===== config.mk =====
export PLATFORM = asap7
export DESIGN_NAME = ysyx_23060136_wbu_csr_writer
export DESIGN_NICKNAME = d
export VERILOG_FILES = /design/src/rtl/ysyx_23060136_wbu_csr_writer_pkg.sv /design/src/rtl/ysyx_23060136_wbu_csr_writer_mstatus_xform.sv /design/src/rtl/ysyx_23060136_wbu_csr_writer.sv
export SDC_FILE = /design/constraint.sdc
export NUM_CORES = 1
export LEC_CHECK = 0
export ABC_AREA = 1
export BUFFER_PORTS_ARGS = -buffer_cell BUFx2_ASAP7_75t_R
export CAP_MARGIN = 25
export CELL_PAD_IN_SITES_DETAIL_PLACEMENT = 1
export CELL_PAD_IN_SITES_GLOBAL_PLACEMENT = 1
export CORE_UTILIZATION = 43
export CORNER = WC
export CTS_CLUSTER_DIAMETER = 10
export DETAILED_ROUTE_END_ITERATION = 16
export PLACE_DENSITY = 0.79
export SYNTH_ARGS = -nofsm -noshare
export SYNTH_HDL_FRONTEND = slang
export SYNTH_SLANG_ARGS = --single-unit
export TNS_END_PERCENT = 20

===== constraint.sdc =====
# times in ps, capacitances in fF
create_clock -name clk -period 436 [get_ports clk]
set_input_delay 87.2 -clock clk [delete_from_list [all_inputs] [get_ports clk]]
set_output_delay 87.2 -clock clk [all_outputs]
set_load 5 [all_outputs]

===== src/rtl/ysyx_23060136_wbu_csr_writer_pkg.sv =====
// Shared definitions for the WBU CSR write sequencer: CSR indices, op codes,
// mstatus field positions and the sequencer state encoding.
package ysyx_23060136_wbu_csr_writer_pkg;

  localparam int CSR_MSTATUS   = 0;
  localparam int CSR_MTVEC     = 1;
  localparam int CSR_MEPC      = 2;
  localparam int CSR_MCAUSE    = 3;
  localparam int CSR_MVENDORID = 4;
  localparam int CSR_MARCHID   = 5;

  typedef enum logic [1:0] {
    OP_NONE  = 2'd0,
    OP_WRITE = 2'd1,
    OP_ECALL = 2'd2,
    OP_MRET  = 2'd3
  } op_e;

  localparam int MSTATUS_MIE    = 3;
  localparam int MSTATUS_MPIE   = 7;
  localparam int MSTATUS_MPP_LO = 11;
  localparam int MSTATUS_MPP_HI = 12;

  localparam int MCAUSE_ECALL_M = 11;

  typedef enum logic [2:0] {
    S_IDLE,
    S_WR,
    S_E_EPC,
    S_E_CAUSE,
    S_E_STAT,
    S_M_STAT,
    S_REDIR
  } state_e;

endpackage


===== src/rtl/ysyx_23060136_wbu_csr_writer_mstatus_xform.sv =====
// Combinational mstatus update for trap entry (ECALL) and trap return (MRET).
// Only MIE, MPIE and MPP change; every other bit passes through.
module ysyx_23060136_wbu_mstatus_xform
  import ysyx_23060136_wbu_csr_writer_pkg::*;
#(
  parameter int BITS_W = 32
) (
  input  logic [BITS_W-1:0] snap,
  input  logic              is_mret,
  output logic [BITS_W-1:0] mstatus_new
);

  always_comb begin
    mstatus_new = snap;
    mstatus_new[MSTATUS_MPP_HI:MSTATUS_MPP_LO] = 2'b11;
    if (is_mret) begin
      mstatus_new[MSTATUS_MIE]  = snap[MSTATUS_MPIE];
      mstatus_new[MSTATUS_MPIE] = 1'b1;
    end else begin
      mstatus_new[MSTATUS_MPIE] = snap[MSTATUS_MIE];
      mstatus_new[MSTATUS_MIE]  = 1'b0;
    end
  end

endmodule


===== src/rtl/ysyx_23060136_wbu_csr_writer.sv =====
// Serializes committed CSR writes, ECALL and MRET onto the CSR file's single
// write port, followed by a one-cycle PC redirect for traps and returns.
module ysyx_23060136_wbu_csr_writer
  import ysyx_23060136_wbu_csr_writer_pkg::*;
#(
  parameter int BITS_W = 32,
  parameter int CSR_W  = 3
) (
  input  logic              clk,
  input  logic              rst,
  input  logic              in_valid,
  output logic              in_ready,
  input  logic [1:0]        in_op,
  input  logic [CSR_W-1:0]  in_csr_rd,
  input  logic [BITS_W-1:0] in_wdata,
  input  logic [BITS_W-1:0] in_pc,
  input  logic [BITS_W-1:0] mstatus_cur,
  input  logic [BITS_W-1:0] mtvec_cur,
  input  logic [BITS_W-1:0] mepc_cur,
  output logic              CSRWr,
  output logic [CSR_W-1:0]  WBU_csr_rd,
  output logic [BITS_W-1:0] csr_busW,
  output logic              redirect_valid,
  output logic [BITS_W-1:0] redirect_pc,
  output logic              illegal_wr
);

  state_e            state;
  logic [BITS_W-1:0] mstatus_snap;
  logic [BITS_W-1:0] mtvec_snap;
  logic [BITS_W-1:0] mepc_snap;
  logic [BITS_W-1:0] xform_in;
  logic [BITS_W-1:0] xform_out;
  logic              xform_mret;
  op_e               op;
  logic              wr_legal;
  logic              wr_read_only;

  assign in_ready = (state == S_IDLE);
  assign op       = op_e'(in_op);

  // Outputs are registered on the edge that enters a state, so MRET's mstatus
  // write is formed from the live value at accept; ECALL's uses the snapshot.
  assign xform_mret = (state == S_IDLE);
  assign xform_in   = (state == S_IDLE) ? mstatus_cur : mstatus_snap;

  assign wr_legal     = (in_csr_rd <= CSR_W'(CSR_MCAUSE));
  assign wr_read_only = (in_csr_rd == CSR_W'(CSR_MVENDORID)) ||
                        (in_csr_rd == CSR_W'(CSR_MARCHID));

  ysyx_23060136_wbu_mstatus_xform #(
    .BITS_W (BITS_W)
  ) u_mstatus_xform (
    .snap        (xform_in),
    .is_mret     (xform_mret),
    .mstatus_new (xform_out)
  );

  // NOTE: all state and outputs use non-blocking assignments so every branch
  // reads the pre-edge values; pulse outputs default low and are re-raised only
  // by the branch that needs them.
  always_ff @(posedge clk or negedge rst) begin
    if (!rst) begin
      state          <= S_IDLE;
      CSRWr          <= 1'b0;
      WBU_csr_rd     <= '0;
      csr_busW       <= '0;
      redirect_valid <= 1'b0;
      redirect_pc    <= '0;
      illegal_wr     <= 1'b0;
      mstatus_snap   <= '0;
      mtvec_snap     <= '0;
      mepc_snap      <= '0;
    end else begin
      CSRWr          <= 1'b0;
      redirect_valid <= 1'b0;
      illegal_wr     <= 1'b0;
      case (state)
        S_IDLE: begin
          if (in_valid) begin
            mstatus_snap <= mstatus_cur;
            mtvec_snap   <= mtvec_cur;
            mepc_snap    <= mepc_cur;
            case (op)
              OP_ECALL: begin
                state      <= S_E_EPC;
                CSRWr      <= 1'b1;
                WBU_csr_rd <= CSR_W'(CSR_MEPC);
                csr_busW   <= in_pc;
              end
              OP_MRET: begin
                state      <= S_M_STAT;
                CSRWr      <= 1'b1;
                WBU_csr_rd <= CSR_W'(CSR_MSTATUS);
                csr_busW   <= xform_out;
              end
              OP_WRITE: begin
                state <= S_WR;
                if (wr_legal) begin
                  CSRWr      <= 1'b1;
                  WBU_csr_rd <= in_csr_rd;
                  csr_busW   <= in_wdata;
                end else begin
                  illegal_wr <= wr_read_only;
                end
              end
              default: state <= S_WR;
            endcase
          end
        end
        S_E_EPC: begin
          state      <= S_E_CAUSE;
          CSRWr      <= 1'b1;
          WBU_csr_rd <= CSR_W'(CSR_MCAUSE);
          csr_busW   <= BITS_W'(MCAUSE_ECALL_M);
        end
        S_E_CAUSE: begin
          state      <= S_E_STAT;
          CSRWr      <= 1'b1;
          WBU_csr_rd <= CSR_W'(CSR_MSTATUS);
          csr_busW   <= xform_out;
        end
        S_E_STAT: begin
          state          <= S_REDIR;
          redirect_valid <= 1'b1;
          redirect_pc    <= {mtvec_snap[BITS_W-1:2], 2'b00};
        end
        S_M_STAT: begin
          state          <= S_REDIR;
          redirect_valid <= 1'b1;
          redirect_pc    <= mepc_snap;
        end
        default: state <= S_IDLE;
      endcase
    end
  end

endmodule


Yosys cells after proc, flatten, opt, wreduce, memory -nomap -nowiden:

Index checks and enable logic that the tools add are counted.

* order comparisons: 1
* equality and inequality tests: 12
* mux-type cells: 24
* reductions and logical operators: 9

Operators by type and width (count)
* $pmux W32 S3: 2
* $mux W32: 3
* $pmux W32 S2: 1
* $pmux W3 S3: 2
* $eq A3 B3 Y1 const B: 4
* $pmux W3 S4: 1
* $mux W1: 9
* $mux W3: 3
* $eq A3 B2 Y1 const B: 2
* $pmux W3 S2: 1
* $reduce_or A2 Y1: 3
* $eq A2 B2 Y1 const B: 2
* $ne A4 B1 Y1 const B: 1
* $pmux W1 S2: 2
* $reduce_and A4 Y1: 1
* $le A3 B2 Y1 const B: 1
* $logic_not A3 Y1: 1
* $ne A3 B3 Y1 const B: 1
* $reduce_bool A3 Y1: 1
* $eq A2 B1 Y1 const B: 1
* $ne A2 B2 Y1 const B: 1
* $reduce_and A2 Y1: 1
* $reduce_bool A2 Y1: 1
* $logic_or A1 B1 Y1: 1

* register bits after elaboration: 169
* bits of input ports: 168
* output and inout bits: 71
* word-level logic and storage cells: 56

Longest topological paths before layout:

* depth in word-level cells: 6
* mapped depth: 9
* depth with buffers taken out: 7

Hierarchy:

From an unflattened synthesis, not the netlist that was laid out.

* cell total of the unflattened synthesis: 982
* area total of the unflattened synthesis: 133.844 um^2

By module, submodules not included
* ysyx_23060136_wbu_csr_writer: times used 1, cells an instance 947, area each 131.220 um^2, seq. area each 63.306 um^2
* ysyx_23060136_wbu_mstatus_xform: times used 1, cells an instance 35, area each 2.624 um^2, seq. area each 0.000 um^2

Least setup slack after synthesis:

No wires, ideal clock.

* kind: reg-to-reg
* from: register state[2]
* to: register csr_busW[28]
* setup time: 39.1 ps
* arrival time: 343.3 ps
* required time: 396.9 ps
* setup slack: 53.6 ps
* cell stages (with the launch flop): 9
* path buffers: 2
* period minus slack after synthesis: 382.4 ps
* cell sequence: DFFASRHQNx1 > BUFx4f > NAND2x2 > NOR2x2 > INVx3 > BUFx3 > OAI21x1 > AOI21x1 > OAI21x1

* longest elaborated chain between the ends: 5
* elaborated cells between the ends (all ways): 12
* those cells by class: eq/ne (5); mux (4); reduce/logical (3)

Ends and longest elaborated chain
* start: declaration: line ysyx_23060136_wbu_csr_writer.sv:28 `state_e state;`
* start signal: assignment: line ysyx_23060136_wbu_csr_writer.sv:64 `state <= S_IDLE;`
* start signal: assignment: line ysyx_23060136_wbu_csr_writer.sv:86 `state <= S_E_EPC;`
* start signal: assignment: line ysyx_23060136_wbu_csr_writer.sv:92 `state <= S_M_STAT;`
* $logic_not A3 Y1 (*)
* named net in_ready: line ysyx_23060136_wbu_csr_writer.sv:12 `output logic in_ready,`
* $mux W32: line ysyx_23060136_wbu_csr_writer.sv:45 `assign xform_in = (state == S_IDLE) ? mstatus_cur : mstatus_snap;`
* $pmux W32 S3: line ysyx_23060136_wbu_csr_writer.sv:84 `case (op)`
* $mux W32: line ysyx_23060136_wbu_csr_writer.sv:80 `if (in_valid) begin`
* $pmux W32 S3: line ysyx_23060136_wbu_csr_writer.sv:78 `case (state)`
* end signal: assignment: line ysyx_23060136_wbu_csr_writer.sv:89 `csr_busW <= in_pc;`
* end signal: assignment: line ysyx_23060136_wbu_csr_writer.sv:95 `csr_busW <= xform_out;`
* end signal: assignment: line ysyx_23060136_wbu_csr_writer.sv:102 `csr_busW <= in_wdata;`
* end: declaration: line ysyx_23060136_wbu_csr_writer.sv:22 `output logic [BITS_W-1:0] csr_busW,`

The timed path passes the listed nets; every way through them passes the cells marked *. The select of a mux whose other input is x is not followed.
A chain may end at the register's enable or synchronous reset.

Final worst setup path:

* from: register state[2]
* to: register mstatus_snap[24]

* longest elaborated chain between the ends: 2

Ends and longest elaborated chain
* $logic_not A3 Y1: line ysyx_23060136_wbu_csr_writer.sv:78
* $reduce_and A2 Y1 (no line)
* end signal: assignment: line ysyx_23060136_wbu_csr_writer.sv:81 `mstatus_snap <= mstatus_cur;`
* end: declaration: line ysyx_23060136_wbu_csr_writer.sv:29 `logic [BITS_W-1:0] mstatus_snap;`

Every way passes these cells.

==> impl_metrics.py <==
metrics = {
    "floorplanning": {
        "pin_count": 239,
        "die_area_sq_um": 374,
        "floorplan.die.height_microns": 19.3,
        "die_x_microns": 19.3,
        "start_util_pct": 43.9,
        "fp-row-count": 63,
        "core_sq_um": 294,
    },
    "sta": {
        "fmax_ghz": 2.35,
        "max-slew-margin-rel_pct": 22.8,
        "worst_pin_slew_ps": 247,
        "rsz0062_at_grt": "true",
        "layout_min_cycle_time_ps": 425,
        "period_share_pct": 97.4,
        "skew_ps": 8.39,
        "finalSetupViolations": 0,
        "final_hold_viol_count": 0,
        "slew_violations": 0,
    },
    "route": {
        "ant_nets": 0,
        "route.vias.total": 10002,
        "viasPerCell": 6.50,
        "drtIter0Drc": 188,
        "drc": 0,
        "dr.pass1.iters": 4,
        "wl_microns": 3260,
        "wl_per_cell_microns": 2.12,
    },
    "yosys": {
        "syn-cell-area_sq_um": 129,
        "synthDistinctLibCells": 25,
        "ys_warn_count": 1,
        "synth_area_leaders": "DFFASRHQNx1 (48%), OAI21x1 (11%), AO21x1 (10%)",
        "postSynthAreaPerCell_sq_um": 0.139,
        "ys_ff_latch": 164,
        "ys_seq_area_share_pct": 48.1,
        "synth_cells": 930,
        "yosysTopAreaCell": "DFFASRHQNx1",
        "yosysTopAreaCellShare_pct": 48.1,
    },
    "cells_and_area": {
        "syn_to_final_growth_pct": 29.8,
        "fill_cells": 2232,
        "final_util_pct": 57.0,
        "diodes": 0,
        "final_nets": 1568,
        "drive_gt1_share_pct": 28.1,
        "fin_cells": 1539,
    },
    "cts": {
        "htreeDepth": 4,
        "cts-root-buf": "BUFx4",
        "clock_sinks": 164,
        "cts-buffers-inserted": 17,
        "cts_tree": "done",
        "cts_buffer_depth": 2,
        "clkSlewWorstSetupHoldPaths_ps": 25,
        "clk_latency_ps": 125,
    },
    "pwr": {
        "p_leak_uw": 1.55,
        "power.density_mw_per_mm2": 12000,
        "finalPower_uw": 2010,
        "peakVddDrop_uv": 4460,
    },
    "placement": {
        "port_buffers": 234,
        "placed_cells": 1431,
        "place.gp.congestion": 0.545,
        "dpl.hpwl_microns": 2280,
    },
    "critical_path": {
        "path_max_fanout": 36,
        "critPathKind": "reg -> reg",
        "crit_required_ps": 550,
        "critPathTopFamily": "buffers and inverters",
        "rrSetupSlack_ps": 11,
        "cpMaxStageDelayCell": "DFFASRHQNx1",
        "cp.arrival_ps": 539,
        "crit_path_cell_trace": "BUFx3 > AND2x2 > NAND3x1 > BUFx5 > NOR2x1 > AO21x1",
        "critPathLaunchType": "flop",
        "end_kind": "flop",
        "slowest_delay_ps": 111,
        "worst-path-buf-inv": 2,
    },
    "grt": {
        "grt_first_pass_wirelength_microns": 5060,
        "grt_start_max_net_pins": 70,
        "grt_pass1_vias": 9882,
        "overflow": 0,
        "track_usage_pct": 10.8,
    },
    "job": {
        "drv_cap": 0,
    },
    "min_path": {
        "hp-class": "in -> reg",
    },
    "status": {
        "status": "completed",
    },
}
## metal layers
layer / share of wire (%) / vias to the layer above / track usage, % / wire [microns]
M7: 0 / - / 0 / 0
M6: 0 / 0 / 0 / 0
M5: 4.1 / 0 / 3.05 / 133
M4: 9.0 / 140 / 2.85 / 293
M3: 49 / 583 / 21.9 / 1600
M2: 38 / 5544 / 24.9 / 1220
M1: - / 3735 / - / -
## area by class of cell
type | instances | area (sq um) | share of cell area (%)
Clock buffer | 20 | 3.85 | 2.30
Clock inverter | 12 | 2.20 | 1.31
Inverter | 145 | 6.47 | 3.86
Multi-Input combinational cell | 559 | 55.3 | 33.0
Sequential cell | 164 | 62.2 | 37.1
Tap cell | 126 | 3.67 | 2.19
Tie cell | 164 | 7.17 | 4.28
Timing Repair Buffer | 349 | 26.8 | 16.0
## logic make-up after synthesis
kind of cell	after synthesis	share of synthesized area (%)
buffers and inverters	206	9.02
DFF	164	48.1
AOI/OAI and AO/OA	347	28.0
and+or+nand+nor	212	14.8
other	1	0.0339
## Yosys cell counts
cell	count
NAND3x1	4
TIEHIx1	1
BUFx4f	8
OAI21x1	121
INVx3	1
BUFx2	37
BUFx6f	3
AOI21x1	63
INVx4	1
AOI22x1	5
INVx2	2
NOR2x1	101
AND4x1	2
AND3x1	2
AOI211x1	1
NAND2x1	95
NOR2x2	1
NAND2x2	3
DFFASRHQNx1	164
OA21x2	2
BUFx3	13
INVx1	141
AO21x1	153
AO22x1	2
AND2x2	4
## power breakdown
group,internal [uW],switching [uW]
clock,159,152
combinational,396,640
sequential,573,91.4
total,1130,884
## cell usage in the layout, fill, tap and decap left out
| cell | count |
|---|---|
| AND2x2 | 4 |
| AND3x1 | 2 |
| AND4x1 | 2 |
| AO21x1 | 153 |
| AO22x1 | 2 |
| AOI211x1 | 1 |
| AOI21x1 | 63 |
| AOI22x1 | 5 |
| BUFx10 | 18 |
| BUFx12 | 1 |
| BUFx2 | 320 |
| BUFx3 | 13 |
| BUFx4 | 2 |
| BUFx5 | 4 |
| BUFx6f | 10 |
| BUFx8 | 1 |
| CKINVDCx5p33 | 1 |
| CKINVDCx6p67 | 3 |
| DFFASRHQNx1 | 164 |
| INVx1 | 139 |
| INVx2 | 4 |
| INVx3 | 2 |
| INVx4 | 3 |
| INVx5 | 2 |
| INVx6 | 2 |
| INVx8 | 1 |
| NAND2x1 | 95 |
| NAND2x2 | 3 |
| NAND3x1 | 4 |
| NOR2x1 | 101 |
| NOR2x2 | 1 |
| OA21x2 | 2 |
| OAI21x1 | 121 |
| TIEHIx1 | 164 |
## flip-flops by register name, indices dropped and copies added, names as in the netlist
name            flops
csr_busW           32
mepc_snap          32
redirect_pc        32
mtvec_snap         30
mstatus_snap       29
WBU_csr_rd          3
state               3
CSRWr               1
illegal_wr          1
redirect_valid      1
## path summary, 6_finish.rpt
kind	from	to	depth (start not counted)
hold reg to reg	redirect_pc[12]	redirect_pc[12]	1
setup / recovery	state[2]	mstatus_snap[24]	6
setup reg to reg	state[2]	mstatus_snap[24]	6
min in group asynchronous	rst	csr_busW[13]	3
hold / removal	in_valid	state[1]	3
max in group asynchronous	rst	mepc_snap[17]	4
## tightest hold or removal path, delay by kind of cell
family / cells / cell delay [ps]
compound gates: 1 / 16
buf+inv: 2 / 51
## per-stage QoR
step	cell area [sq um]	setup TNS [ps]	worst slack (ps)	hold slack (ps)
final	168	0	11.1	7.50
after global placement	156	0	5.66	82.0
after CTS	167	0	3.22	2.78
after detailed placement	156	-31.8	-3.91	82.3
after global routing	168	-0.896	-0.896	2.49
after floorplan	136	0	53.6	59.0
## timing repair
item | CTS | global route
gates resized for setup | 3 | 7
setup endpoints to repair | 20 | 54
hold buffers | 68 | 0
pin swaps | 1 | 2
hold endpoints to repair | 133 | 0
cloned | 0 | 1
setup buffers | 6 | 1
Note: power is estimated with default switching activity, not from simulation.
